### src/rtl/sram_pattern_tester.sv
// Pattern-driven SRAM exerciser: writes then reads back an address range through the
// request/busy word interface, counting mismatches and capturing the first failing access.
module sram_pattern_tester #(
  parameter int unsigned WORD_WIDTH = 16,
  parameter int unsigned ADDRESS_WIDTH = 16,
  parameter int unsigned ERR_COUNT_WIDTH = 16,
  parameter logic [WORD_WIDTH-1:0] LFSR_TAPS = 16'hB400
) (
  input  logic                       clk,
  input  logic                       reset,
  input  logic                       start,
  input  logic                       mode,
  input  logic [1:0]                 pattern,
  input  logic                       stop_on_error,
  input  logic [WORD_WIDTH-1:0]      seed,
  input  logic [ADDRESS_WIDTH-1:0]   addr_first,
  input  logic [ADDRESS_WIDTH-1:0]   addr_last,
  output logic                       mem_request,
  input  logic                       mem_busy,
  input  logic                       mem_initialized,
  output logic [ADDRESS_WIDTH-1:0]   mem_address,
  output logic                       mem_write_enable,
  output logic [WORD_WIDTH-1:0]      mem_write_data,
  input  logic [WORD_WIDTH-1:0]      mem_read_data,
  output logic                       running,
  output logic                       done,
  output logic                       pass,
  output logic [ERR_COUNT_WIDTH-1:0] error_count,
  output logic [ADDRESS_WIDTH-1:0]   first_error_address,
  output logic [WORD_WIDTH-1:0]      first_error_expected,
  output logic [WORD_WIDTH-1:0]      first_error_actual
);

  typedef enum logic [2:0] {
    StIdle, StWaitInit, StIssue, StWaitBusy, StWaitDone, StCheck, StNext, StDone
  } state_e;

  state_e                     state_q;
  logic                       mode_q, stop_q, op_write_q;
  logic [1:0]                 pattern_q;
  logic [WORD_WIDTH-1:0]      seed_q, lfsr_q, rdata_q;
  logic [ADDRESS_WIDTH-1:0]   first_q, last_q, addr_q, idx_q;
  logic [WORD_WIDTH-1:0]      expected, lfsr_next, lfsr_seed;
  logic [ERR_COUNT_WIDTH-1:0] err_inc;
  logic                       mismatch, is_last;

  always_comb begin
    expected = lfsr_q;
    case (pattern_q)
      2'd0:    expected = seed_q + WORD_WIDTH'(idx_q);
      2'd1:    expected = WORD_WIDTH'(addr_q) ^ seed_q;
      2'd2:    expected = idx_q[0] ? ~seed_q : seed_q;
      default: expected = lfsr_q;
    endcase
  end

  assign lfsr_next = lfsr_q[0] ? ((lfsr_q >> 1) ^ LFSR_TAPS) : (lfsr_q >> 1);
  assign lfsr_seed = (seed_q == '0) ? WORD_WIDTH'(1) : seed_q;
  assign err_inc   = (&error_count) ? error_count : error_count + 1'b1;
  assign mismatch  = (rdata_q != expected);
  assign is_last   = (addr_q == last_q);

  always_ff @(posedge clk or posedge reset) begin
    if (reset) begin
      state_q              <= StIdle;
      mode_q               <= 1'b0;
      stop_q               <= 1'b0;
      op_write_q           <= 1'b0;
      pattern_q            <= '0;
      seed_q               <= '0;
      lfsr_q               <= '0;
      rdata_q              <= '0;
      first_q              <= '0;
      last_q               <= '0;
      addr_q               <= '0;
      idx_q                <= '0;
      mem_request          <= 1'b0;
      mem_address          <= '0;
      mem_write_enable     <= 1'b0;
      mem_write_data       <= '0;
      running              <= 1'b0;
      done                 <= 1'b0;
      pass                 <= 1'b0;
      error_count          <= '0;
      first_error_address  <= '0;
      first_error_expected <= '0;
      first_error_actual   <= '0;
    end else begin
      case (state_q)
        StIdle, StDone: begin
          if (start) begin
            mode_q               <= mode;
            stop_q               <= stop_on_error;
            pattern_q            <= pattern;
            seed_q               <= seed;
            lfsr_q               <= (seed == '0) ? WORD_WIDTH'(1) : seed;
            first_q              <= addr_first;
            last_q               <= addr_last;
            addr_q               <= addr_first;
            idx_q                <= '0;
            op_write_q           <= 1'b1;
            running              <= 1'b1;
            done                 <= 1'b0;
            pass                 <= 1'b0;
            error_count          <= '0;
            first_error_address  <= '0;
            first_error_expected <= '0;
            first_error_actual   <= '0;
            state_q              <= StWaitInit;
          end
        end
        StWaitInit: if (mem_initialized) state_q <= StIssue;
        StIssue: begin
          if (!mem_initialized) begin
            state_q <= StWaitInit;
          end else if (!mem_busy) begin
            mem_request      <= 1'b1;
            mem_address      <= addr_q;
            mem_write_enable <= op_write_q;
            mem_write_data   <= expected;
            state_q          <= StWaitBusy;
          end
        end
        StWaitBusy: if (mem_busy) state_q <= StWaitDone;
        StWaitDone: begin
          if (!mem_busy) begin
            mem_request <= 1'b0;
            rdata_q     <= mem_read_data;
            state_q     <= mem_write_enable ? StNext : StCheck;
          end
        end
        StCheck: begin
          if (mismatch) begin
            error_count <= err_inc;
            if (error_count == '0) begin
              first_error_address  <= addr_q;
              first_error_expected <= expected;
              first_error_actual   <= rdata_q;
            end
          end
          if (mismatch && stop_q) begin
            running <= 1'b0;
            done    <= 1'b1;
            pass    <= 1'b0;
            state_q <= StDone;
          end else begin
            state_q <= StNext;
          end
        end
        StNext: begin
          if (!mode_q && op_write_q) begin
            op_write_q <= 1'b0;
            state_q    <= StIssue;
          end else if (!is_last) begin
            idx_q      <= idx_q + 1'b1;
            addr_q     <= addr_q + 1'b1;
            lfsr_q     <= lfsr_next;
            op_write_q <= !mode_q || op_write_q;
            state_q    <= StIssue;
          end else if (mode_q && op_write_q) begin
            // Block mode: rewind the walk for the read-back phase.
            idx_q      <= '0;
            addr_q     <= first_q;
            lfsr_q     <= lfsr_seed;
            op_write_q <= 1'b0;
            state_q    <= StIssue;
          end else begin
            running <= 1'b0;
            done    <= 1'b1;
            pass    <= (error_count == '0);
            state_q <= StDone;
          end
        end
        default: state_q <= StIdle;
      endcase
    end
  end

endmodule

### config.mk
export PLATFORM = asap7
export DESIGN_NAME = sram_pattern_tester
export DESIGN_NICKNAME = d
export VERILOG_FILES = /design/src/rtl/sram_pattern_tester.sv
export SDC_FILE = /design/constraint.sdc
export NUM_CORES = 1
export LEC_CHECK = 0
export BUFFER_PORTS_ARGS = -buffer_cell BUFx2_ASAP7_75t_R
export CELL_PAD_IN_SITES_DETAIL_PLACEMENT = 1
export CELL_PAD_IN_SITES_GLOBAL_PLACEMENT = 1
export CORE_UTILIZATION = 48
export CORNER = TC
export CTS_CLUSTER_SIZE = 16
export DETAILED_ROUTE_END_ITERATION = 10
export HOLD_SLACK_MARGIN = 3.0
export MAX_ROUTING_LAYER = M5
export PLACE_DENSITY_LB_ADDON = 0.25
export SYNTH_ARGS = -nofsm -noshare
export SYNTH_HDL_FRONTEND = slang
export SYNTH_SLANG_ARGS = --single-unit
### constraint.sdc
# times in ps, capacitances in fF
create_clock -name clk -period 800 [get_ports clk]
set_clock_uncertainty 10 [all_clocks]
set_input_delay 40 -clock clk [delete_from_list [all_inputs] [get_ports clk]]
set_output_delay 40 -clock clk [all_outputs]
set_load 2 [all_outputs]
# After elaboration in Yosys (flattened, before gate mapping)
# Cells that the tools add are included.
# totals
n_memories	0
latchBits	0
in_bits	73
reg_bits	221
romBits	0
wordCells	152
ram_bits	0
# classes
n_shift	0
magnitude_cmp	0
n_mux	68
add_sub_neg	4
n_reduce_logical	26
eq_ne	27
bitwise_logic	4
div_mod_pow	0
multipliers	0
# op_table
operator	n
$mux W16	24
$pmux W16 S2	7
$add A16 B1 Y16 const B	3
$logic_not A16 Y1	3
$pmux W16 S3	1
$mux W3	9
$ne A2 B2 Y1 const B	13
$pmux W3 S7	1
$mux W1	20
$add A16 B16 Y16	1
$eq A16 B16 Y1	1
$ne A16 B16 Y1	1
$not A16 Y16	1
$reduce_and A16 Y1	1
$reduce_and A4 Y1	4
$xor A16 B16 Y16	1
$eq A3 B3 Y1 const B	4
$pmux W1 S3	3
$eq A3 B2 Y1 const B	2
$ne A3 B3 Y1 const B	2
$reduce_and A3 Y1	2
$reduce_and A6 Y1	1
$reduce_bool A2 Y1	3
$reduce_and A5 Y1	1
16 further kinds	20

# Depth between registers and ports, before layout
# Gate-level depths: netlist of the first run.
# depth
ltp_word	7
depth_mapped	17

# Worst setup path before layout of the first run
# Ideal clock, no wire load.
# synth_path
kind	register -> register
startpoint	reg idx_q[0]
endpoint	reg first_error_actual[0]
t_arrival_ps	575.5
stages_incl_launch_ff	17
setup_time_ps	28.5
t_required_ps	761.5
synth_period_minus_slack_ps	614.0
setup_slack_ps	186.0
cell_sequence	DFFASRHQNx1 -> BUFx2 -> BUFx2 -> OR2x2 -> FAx1 -> INVx1 -> AO221x1 -> AO21x1 -> AND4x1 -> OR3x1 -> XOR2x2 -> AND5x1 -> AND5x2 -> AOI211x1 -> BUFx6f -> OR3x1 -> OAI21x1
# synth_via
elab_chain_cells	5
word_cells_on_any_way	6
# synth_rtl
item	line_no	source
from (decl)	42	logic [ADDRESS_WIDTH-1:0] first_q, last_q, addr_q, idx_q;
from (signal assigned)	155	idx_q <= idx_q + 1'b1;
$add A16 B16 Y16 or $mux W16 (tied branches)	50, 52	
$pmux W16 S3 (*)	49	case (pattern_q)
$ne A16 B16 Y1 (*)	60	assign mismatch = (rdata_q != expected);
$ne A2 B2 Y1 (no line) (*)	-	
$reduce_and A4 Y1 (no line) (*)	-	
to (signal assigned)	138	first_error_actual <= rdata_q;
to (decl)	31	output logic [WORD_WIDTH-1:0] first_error_actual
# Mark *: on every way between the ends. The rest lies on a longest branch, timed or not.
# A chain may end at the register's enable or synchronous reset.

# Final worst setup path of the first run
# layout_path
startpoint	reg pattern_q[0]
endpoint	reg first_error_address[6]
# layout_via
elab_chain_cells	5
word_cells_on_any_way	7
# layout_rtl
item	line_no	source
from (decl)	40	logic [1:0] pattern_q;
from (signal assigned)	94	pattern_q <= pattern;
$eq A2 B2 Y1 (tied with other cells)	49	
$pmux W16 S3 (*)	49	
$ne A16 B16 Y1 (*)	60	
$ne A2 B2 Y1 (no line) (*)	-	
$reduce_and A4 Y1 (no line) (*)	-	
to (signal assigned)	136	first_error_address <= addr_q;
to (decl)	29	output logic [ADDRESS_WIDTH-1:0] first_error_address,
# Marks and branches as above.

==> results of run 1 <==
## Yosys cell counts, drive strengths merged, types with 2 or more instances
master and n:
AOI211 7, AO32 13, NOR2 49, OR3 73, AOI22 23, OA21 126
BUF 118, XOR2 54, NAND2 131, AND3 49, NAND3 2, AND5 14
OAI21 64, OR5 8, OA31 2, OR4 14, AND2 35, AO22 10
INV 149, AO21 100, OA222 4, OAI22 14, AOI21 23, OA211 29
DFFASRHQN 221, MAJ 11, OR2 36, AO221 14, XNOR2 23, AND4 18
## metal layers
layer / part of all wire / vias to the layer above / routed length [µm]
M1: - / 5912 / -
M2: 0.36 / 9424 / 2110
M3: 0.53 / 1102 / 3110
M4: 0.096 / 135 / 567
M5: 0.022 / 0 / 130
M6: 0 / 0 / 0
M7: 0 / - / 0
## per-stage QoR
step | area (µm²) | hold WS (ps) | worst slack, ps
floorplan | 210 | 38.4 | 143
global placement | 220 | 47.0 | 149
detailed placement | 220 | 48.7 | 143
CTS | 249 | 3.06 | 137
global route | 249 | 3.81 | 105
finish | 249 | 7.91 | 125
## flip-flops by register name, summed over array words and instances, names as in the netlist, 2 cells and up
name / count
addr_q: 16
error_count: 16
first_error_actual: 16
first_error_address: 16
first_error_expected: 16
first_q: 16
idx_q: 16
last_q: 16
lfsr_q: 16
mem_address: 16
mem_write_data: 16
pattern_q: 2
rdata_q: 16
seed_q: 16
state_q: 3
## area by class of cell
cell class | count | area (µm²)
Inverter | 149 | 6.56
Clock inverter | 3 | 0.219
Fill cell | 3100 | 164
Tap cell | 150 | 4.37
Clock buffer | 48 | 7.51
Sequential cell | 221 | 83.8
Multi-Input combinational cell | 950 | 102
Tie cell | 221 | 9.67
Timing Repair Buffer | 477 | 35.3
## cell usage in the layout (no fill, tap or decap), types with 2 or more instances in the layout
master	instances
BUFx3	12
AOI211x1	7
NAND3x1	2
BUFx10	5
AND5x2	2
OA211x2	29
AO221x1	14
NOR2x1	49
BUFx8	31
OR3x1	73
OR4x1	14
OAI22x1	14
MAJx2	11
AO32x1	13
XNOR2x2	23
OA21x2	126
OR2x2	36
AND5x1	12
INVx3	3
BUFx4	3
XOR2x2	53
AND4x1	18
OA222x2	4
AO21x1	99
TIEHIx1	221
DFFASRHQNx1	221
INVx1	148
BUFx2	472
AND3x1	49
NAND2x1	131
AO22x1	10
AOI21x1	23
OAI21x1	64
AND2x2	35
AOI22x1	23
OR5x1	8
OA31x2	2
## logic make-up (layout without fill, tap and decap cells)
group | after synthesis | after routing | share of synthesized area
adders and majority gates | 12 | 12 | 0.00821
and+or+nand+nor | 430 | 430 | 0.196
other | 1 | 221 | 0.000218
xor gates and xnor gates | 77 | 77 | 0.0616
AOI/OAI and AO/OA | 431 | 431 | 0.240
buffers and inverters | 267 | 677 | 0.0766
DFF | 221 | 221 | 0.417
## worst max-delay path, cell delays in order (launching register included)
cell and delay (ps):
DFFASRHQNx1 102, INVx1 76, AND2x2 52, AO221x1 33
AO32x1 41, XOR2x2 38, OA211x2 26, AND5x1 41
AND5x2 48, AO21x2 108, AND3x1 44, AO21x1 18
## worst paths after layout
kind | endpoint | slack, ps | cells past startpoint | start
setup / recovery | first_error_address[6]$_DFFE_PP0P_ | 125 | 11 | pattern_q[0]$_DFFE_PP0P_
setup reg to reg | first_error_address[6]$_DFFE_PP0P_ | 125 | 11 | pattern_q[0]$_DFFE_PP0P_
hold reg to reg | done$_DFFE_PP0P_ | 49 | 1 | done$_DFFE_PP0P_
max in group asynchronous | first_error_expected[4]$_DFFE_PP0P_ | 592 | 7 | reset
hold / removal | lfsr_q[3]$_DFFE_PP0P_ | 8 | 5 | seed[3]
min in group asynchronous | idx_q[5]$_DFFE_PP0P_ | 17 | 6 | reset
## power breakdown
group	internal (µW)	switching (µW)
combinational	571	527
sequential	502	195
clock	178	124
## repair_timing
item                      in CTS  in global routing
hold buffers                 287                  2
gates resized for setup        0                  0
hold endpoints to repair     175                  3
==> impl_metrics.env, run 1 <==
export IMPL_final_hold_violation_count=0
export IMPL_cts_sinks=221
export IMPL_syn_cell_area_um2=201
export IMPL_path_clk_slew_ps=17
export IMPL_total_power_uw=2100
export IMPL_synthToLayoutAreaGrowth_pct=24.0
export IMPL_required_ps=872
export IMPL_min_path_type="in -> reg"
export IMPL_grt_pass1_wl_um=8960
export IMPL_drt_initial_drc_count=378
export IMPL_avgSynthCellArea_um2=0.139
export IMPL_first_pass_iters=6
export IMPL_postRouteAntennaNets=0
export IMPL_gr_usage_m4=0.0224
export IMPL_yosys_warnings=1
export IMPL_use_m2=0.324
export IMPL_fmaxAchievable_ghz=1.48
export IMPL_n_antenna_cell=0
export IMPL_portBuffers=173
export IMPL_rsz0062_at_grt="false"
export IMPL_core_area_um2=413
export IMPL_dpl_cell_count=1879
export IMPL_detailed_place_hpwl_um=3800
export IMPL_tns_ps=0
export IMPL_grt_total_usage=0.181
export IMPL_top_usage_layer="M2"
export IMPL_rows=75
export IMPL_maxSlewHeadroom=-0.0212
export IMPL_die_w_um=22.5
export IMPL_worst_pin_slew_ps=327
export IMPL_ys_flop_type="DFFASRHQNx1"
export IMPL_synth_ff_latch_count=221
export IMPL_p_leak_uw=0.186
export IMPL_grt_ovfl_total=0
export IMPL_final_cells=2219
export IMPL_vias=16573
export IMPL_wl_per_cell_um=2.67
export IMPL_status="finished, violations left"
export IMPL_fin_util=0.602
export IMPL_synthArstFlopShare=1.00
export IMPL_grt_max_degree=151
export IMPL_ys_seq_area_frac=0.417
export IMPL_setup_viol=0
export IMPL_cts_max_level=1
export IMPL_setup_worst_path_class="reg -> reg"
export IMPL_yosys_area_top_type_share=0.417
export IMPL_drcViolationCount=0
export IMPL_arrival_ps=747
export IMPL_cts_tree="done"
export IMPL_cts_buffer_depth=3
export IMPL_final_nets=2122
export IMPL_routabilityCongestion=0.635
export IMPL_peakVddDrop_uv=2340
export IMPL_drive_gt1_frac=0.412
export IMPL_powerDensity_nw_per_um2=8430
export IMPL_drv_slew=27
export IMPL_postCtsSetupBuffers=0
export IMPL_grt_pass1_vias=15538
export IMPL_synth_cell_types=39
export IMPL_start_util=0.486
export IMPL_clk_latency_ps=106
export IMPL_die_h_um=22.5
export IMPL_wl_um=5930
export IMPL_ios=174
export IMPL_cts_made_buffers=28
export IMPL_cap_violations=0
export IMPL_worstSetupStartpointType="flip-flop"
export IMPL_crit_fanout=47
export IMPL_synth_top_cell_by_area="DFFASRHQNx1"
export IMPL_period_share=0.843
export IMPL_synthCells=1439
export IMPL_synthTopCellsByArea="DFFASRHQNx1 (42%), OA21x2 (6.4%), NAND2x1 (5.7%)"
export IMPL_min_period_ps=675
export IMPL_die_area_um2=504
export IMPL_root_buffer="BUFx4"
export IMPL_vias_per_cell=7.47
export IMPL_grt_m3_usage=0.305
export IMPL_violations="max-slew violations"
export IMPL_crit_path_end_kind="flip-flop"
(Power assumes the default switching activity.)
==> run 2: changes to the inputs <==
Clock period 800 ps to 690 ps, I/O delays scaled along.
==> run 2 against run 1 <==
Net effect: the flow now finishes without violations; sequential power increased by 12%; critical path type unchanged; routed wire length increased by 3.8%; sequential cell count unchanged; maximum frequency increased by 3.9%.
==> impl_metrics.env, run 2 (synthesis results as in run 1) <==
export IMPL_path_clk_slew_ps=16
export IMPL_period_share=0.941
export IMPL_portBuffers=173
export IMPL_cap_violations=0
export IMPL_setup_worst_path_class="reg -> reg"
export IMPL_status="completed"
export IMPL_synthToLayoutAreaGrowth_pct=24.8
export IMPL_arrival_ps=732
export IMPL_required_ps=773
export IMPL_worst_pin_slew_ps=264
export IMPL_tns_ps=0
export IMPL_first_pass_iters=4
export IMPL_min_path_type="in -> reg"
export IMPL_grt_ovfl_total=0
export IMPL_final_nets=2141
export IMPL_cts_buffer_depth=3
export IMPL_n_antenna_cell=0
export IMPL_vias=16999
export IMPL_wl_per_cell_um=2.75
export IMPL_crit_path_top_delay_cell="DFFASRHQNx1"
export IMPL_pre_cts_ws_ps=47.2
export IMPL_min_from="pattern[0]"
export IMPL_peakVddDrop_uv=2690
export IMPL_min_delay_path_depth=6
export IMPL_routabilityCongestion=0.660
export IMPL_postRouteAntennaNets=0
export IMPL_p_leak_uw=0.189
export IMPL_grt_pass1_vias=15830
export IMPL_die_h_um=22.5
export IMPL_ios=174
export IMPL_powerDensity_nw_per_um2=9800
export IMPL_min_period_ps=649
export IMPL_grt_total_usage=0.189
export IMPL_detailed_place_hpwl_um=3860
export IMPL_maxSlewHeadroom=0.175
export IMPL_clk_latency_ps=104
export IMPL_final_hold_violation_count=0
export IMPL_root_buffer="BUFx4"
export IMPL_die_area_um2=504
export IMPL_wl_um=6150
export IMPL_grt_pass1_wl_um=9270
export IMPL_timing_rr_start="seed_q[1]$_DFFE_PP0P_"
export IMPL_final_common_cell="BUFx2"
export IMPL_postCtsSetupBuffers=0
export IMPL_finalInstanceArea_um2=250
export IMPL_cts_sinks=221
export IMPL_worstSetupStartpointType="flip-flop"
export IMPL_place_area_um2=222
export IMPL_die_w_um=22.5
export IMPL_cts_tree="done"
export IMPL_rsz0062_at_grt="false"
export IMPL_ff2ff_path_depth=11
export IMPL_worst_path_largest_cell_delay_ps=93
export IMPL_cp_startpoint="seed_q[1]$_DFFE_PP0P_"
export IMPL_drv_slew=0
export IMPL_rows=75
export IMPL_cts_made_buffers=28
export IMPL_fmaxAchievable_ghz=1.54
export IMPL_crit_fanout=22
export IMPL_crit_path_end_kind="flip-flop"
export IMPL_fin_util=0.606
export IMPL_whs_ps=8.91
export IMPL_drcViolationCount=0
export IMPL_drt_initial_drc_count=419
export IMPL_start_util=0.486
export IMPL_setup_ws_ps=40.6
export IMPL_setup_viol=0
export IMPL_crit_top_cell="AND5x2"
export IMPL_cp_cell_sequence="OA211x2 -> OR4x1 -> OA221x2 -> OR5x1 -> NAND3x1 -> XOR2x1 -> AND5x2 -> AND5x2 -> AND2x2 -> NOR2x1 -> AO21x1"
export IMPL_grt_max_degree=79
export IMPL_cts_max_level=1
export IMPL_mostFrequentLayoutCells="BUFx2 (473), DFFASRHQNx1 (221), TIEHIx1 (221), INVx1 (148), NAND2x1 (131)"
export IMPL_core_area_um2=413
export IMPL_drive_gt1_frac=0.417
export IMPL_vias_per_cell=7.60
run 2: cell count changes in the layout (fill, tap and decap cells not counted), sizes merged:
cell  previous run  this run
INV            152       151
BUF            525       544
run 2: power by group:
part           internal [µW]  switching (µW)
clock                    203             143
combinational            675             655
sequential               582             196
run 2: what timing repair did:
action / in CTS / in global routing
endpoints found under the hold margin: 180 / 0
resized for setup: 0 / 0
hold buffers: 292 / 0
run 2: critical path, delay by kind of cell (launching register included):
kind                      cells  cell delay (ps)
AOI/OAI and AO/OA             3              152
xor gates and xnor gates      1               28
DFF                           1               93
and+or+nand+nor               7              350
run 2: path summary, 6_finish.rpt:
kind / to / slack [ps]
worst max-delay path: first_error_expected[13]$_DFFE_PP0P_ / 41
worst min-delay path: pattern_q[0]$_DFFE_PP0P_ / 9
worst max register to register: first_error_expected[13]$_DFFE_PP0P_ / 41
worst min register to register: done$_DFFE_PP0P_ / 49
max in group asynchronous: seed_q[4]$_DFFE_PP0P_ / 492
min in group asynchronous: addr_q[11]$_DFFE_PP0P_ / 15
run 2: metal layers:
layer / up-vias / routed length [µm] / global-route usage
M5: 0 / 191 / 0.0271
M3: 1232 / 3230 / 0.320
M6: 0 / 0 / -
M2: 9654 / 2110 / 0.329
M4: 164 / 614 / 0.0262
M7: - / 0 / -
M1: 5949 / - / -
run 2: cell type report:
type | count | area, µm²
clock inverters | 2 | 0.146
tie cells | 221 | 9.67
clock buffers | 48 | 7.45
fillers | 3117 | 163
inverters | 149 | 6.56
well taps | 150 | 4.37
flip-flops and latches | 221 | 83.8
repair buffers | 496 | 36.9
multi-input cells | 950 | 102
run 2: through the flow:
stage	instances	power (µW)
after detailed placement	1895	1990
after floorplan	1659	1760
after global routing	2237	2530
after CTS	2237	2420
final	2237	2450
after global placement	1895	1970
==> run 3: changes to the inputs <==
Settings changed: ABC_AREA set to 1.
==> run 3 against run 2 <==
Net effect: register-to-register slack improved by 41 ps; largest power group unchanged; combinational power grew 16%; first-iteration DRC count fell by 22%; clock-buffer cell count is 2 higher; critical endpoint is now addr_q[5]$_DFFE_PP0P_.
==> impl_metrics.env, run 3 <==
export IMPL_vias=17339
export IMPL_n_antenna_cell=0
export IMPL_ff2ff_path_depth=12
export IMPL_core_area_um2=438
export IMPL_cts_tree="done"
export IMPL_final_nets=2304
export IMPL_cts_made_buffers=28
export IMPL_cts_max_level=1
export IMPL_synthCells=1586
export IMPL_synth_common_cells="INVx1 (233), DFFASRHQNx1 (221), AO21x1 (213)"
export IMPL_synth_ff_latch_count=221
export IMPL_ios=174
export IMPL_yosys_warnings=1
export IMPL_final_common_cell="BUFx2"
export IMPL_drcViolationCount=0
export IMPL_vias_per_cell=7.21
export IMPL_die_h_um=23.1
export IMPL_routabilityCongestion=0.664
export IMPL_total_power_uw=2650
export IMPL_endpoint="addr_q[5]$_DFFE_PP0P_"
export IMPL_setup_ws_ps=81.5
export IMPL_period_share=0.882
export IMPL_path_clk_slew_ps=16
export IMPL_portBuffers=173
export IMPL_regToRegEndpoint="addr_q[5]$_DFFE_PP0P_"
export IMPL_cts_buffer_depth=3
export IMPL_wl_per_cell_um=2.58
export IMPL_crit_fanout=29
export IMPL_maxSlewHeadroom=0.165
export IMPL_synth_top_cell_by_area="DFFASRHQNx1"
export IMPL_synthToLayoutAreaGrowth_pct=23.4
export IMPL_cp_startpoint="addr_q[10]$_DFFE_PP0P_"
export IMPL_final_hold_violation_count=0
export IMPL_grt_max_degree=98
export IMPL_die_w_um=23.1
export IMPL_arrival_ps=684
export IMPL_timing_rr_start="addr_q[10]$_DFFE_PP0P_"
export IMPL_cts_sinks=221
export IMPL_root_buffer="BUFx4"
export IMPL_setup_worst_path_class="reg -> reg"
export IMPL_grt_ovfl_total=0
export IMPL_required_ps=765
export IMPL_mostFrequentLayoutCells="BUFx2 (478), INVx1 (231), DFFASRHQNx1 (221), TIEHIx1 (221), AO21x1 (213)"
export IMPL_postRouteAntennaNets=0
export IMPL_grt_pass1_vias=16403
export IMPL_cap_violations=0
export IMPL_ys_seq_area_frac=0.391
export IMPL_clk_latency_ps=108
export IMPL_powerDensity_nw_per_um2=10000
export IMPL_worstSetupStartpointType="flip-flop"
export IMPL_min_period_ps=609
export IMPL_tns_ps=0
export IMPL_rrSetupSlack_ps=81
export IMPL_drt_initial_drc_count=326
export IMPL_start_util=0.489
export IMPL_p_leak_uw=0.191
export IMPL_peakVddDrop_uv=4500
export IMPL_synth_cell_types=42
export IMPL_grt_total_usage=0.181
export IMPL_die_area_um2=535
export IMPL_fmaxAchievable_ghz=1.64
export IMPL_drive_gt1_frac=0.341
export IMPL_syn_cell_area_um2=214
export IMPL_wl_um=6210
export IMPL_yosys_area_top_type_share=0.391
export IMPL_grt_pass1_wl_um=9450
export IMPL_status="completed"
export IMPL_first_pass_iters=4
export IMPL_drv_slew=0
export IMPL_synthTopCellsByArea="DFFASRHQNx1 (39%), AO21x1 (8.7%), OAI21x1 (5.9%)"
export IMPL_ys_flop_type="DFFASRHQNx1"
export IMPL_min_path_type="in -> async"
export IMPL_crit_path_end_kind="flip-flop"
export IMPL_setup_viol=0
export IMPL_worst_pin_slew_ps=267
export IMPL_avgSynthCellArea_um2=0.135
export IMPL_yosysMostFrequentCell="INVx1"
export IMPL_detailed_place_hpwl_um=3940
export IMPL_pre_cts_ws_ps=122
export IMPL_rows=77
export IMPL_synthArstFlopShare=1.00
export IMPL_rsz0062_at_grt="false"
## run 3: cell types whose count changed after synthesis, sizes merged, moves of 33 or more
cell   before  now
NAND3       2   53
OAI21      64  109
NOR2       49  130
AO21      100  213
INV       149  243
OR3        73   18
AND3       49   82
AOI21      23   72
OA21      126   29
## run 3: repair_timing
item | CTS | global route
resized for setup | 0 | 0
hold endpoints to repair | 155 | 1
setup buffers | 0 | 0
hold buffers | 297 | 1
endpoints found under the setup margin | 0 | 0
## run 3: how the worst min path moves through the flow
stage                                               from                              endpoint  cells past startpoint
finish                                             reset            error_count[0]$_DFFE_PP0P_                      6
global placement     first_error_address[14]$_DFFE_PP0P_   first_error_address[14]$_DFFE_PP0P_                      1
floorplan                                        seed[5]                 seed_q[5]$_DFFE_PP0P_                      1
global route                               addr_last[10]                last_q[10]$_DFFE_PP0P_                      6
CTS                                        addr_last[10]                last_q[10]$_DFFE_PP0P_                      6
detailed placement  first_error_expected[12]$_DFFE_PP0P_  first_error_expected[12]$_DFFE_PP0P_                      1
## run 3: critical path, stage by stage (launching register included)
cell	delay (ps)
DFFASRHQNx1	82
INVx1	49
AND2x2	35
OR3x1	28
OR5x1	51
NOR2x1	36
BUFx3	57
INVx1	55
BUFx3	55
AO21x1	39
AO21x1	26
AOI21x1	12
AO21x1	24
## run 3: cell type report
cell class	instances	area, µm²
inverter	243	10.9
tap	154	4.49
timing repair buffer	489	36.1
fill	3337	174
clock inverter	1	0.0729
multi-input combinational	1026	111
clock buffer	50	8.19
tie	221	9.67
sequential	221	83.8
## run 3: kinds of logic (layout without fill, tap and decap cells)
family / count (synthesis) / in the layout / share of synthesized area
other: 1 / 221 / 0.000204
DFF: 221 / 221 / 0.391
xor gates and xnor gates: 91 / 91 / 0.0683
adders and majority gates: 1 / 1 / 0.000953
AOI/OAI and AO/OA: 458 / 458 / 0.221
and+or+nand+nor: 476 / 476 / 0.228
buffers and inverters: 338 / 783 / 0.0905
## run 3: through the flow
stage	cells	hold WS (ps)	cell area [µm²]	utilization
global placement	2056	46.8	234	0.535
finish	2405	6.26	264	0.604
detailed placement	2056	46.9	234	0.535
floorplan	1806	32.4	224	-
global route	2405	3.29	264	0.604
CTS	2404	3.05	264	0.603
## run 3: per-layer routing
layer  track usage  wire [µm]  part of all wire  up-vias
M7               -          0                 0        -
M6               -          0                 0        0
M5          0.0295        182             0.029        0
M4          0.0297        620              0.10      159
M3           0.309       3310              0.53     1207
M2           0.305       2100              0.34     9781
M1               -          -                 -     6192
## run 3: report_power, final
group          total [µW]  internal (µW)  switching, µW  leakage (µW)
sequential            742            561            181        0.0359
combinational        1540            666            869         0.144
clock                 373            226            146        0.0112
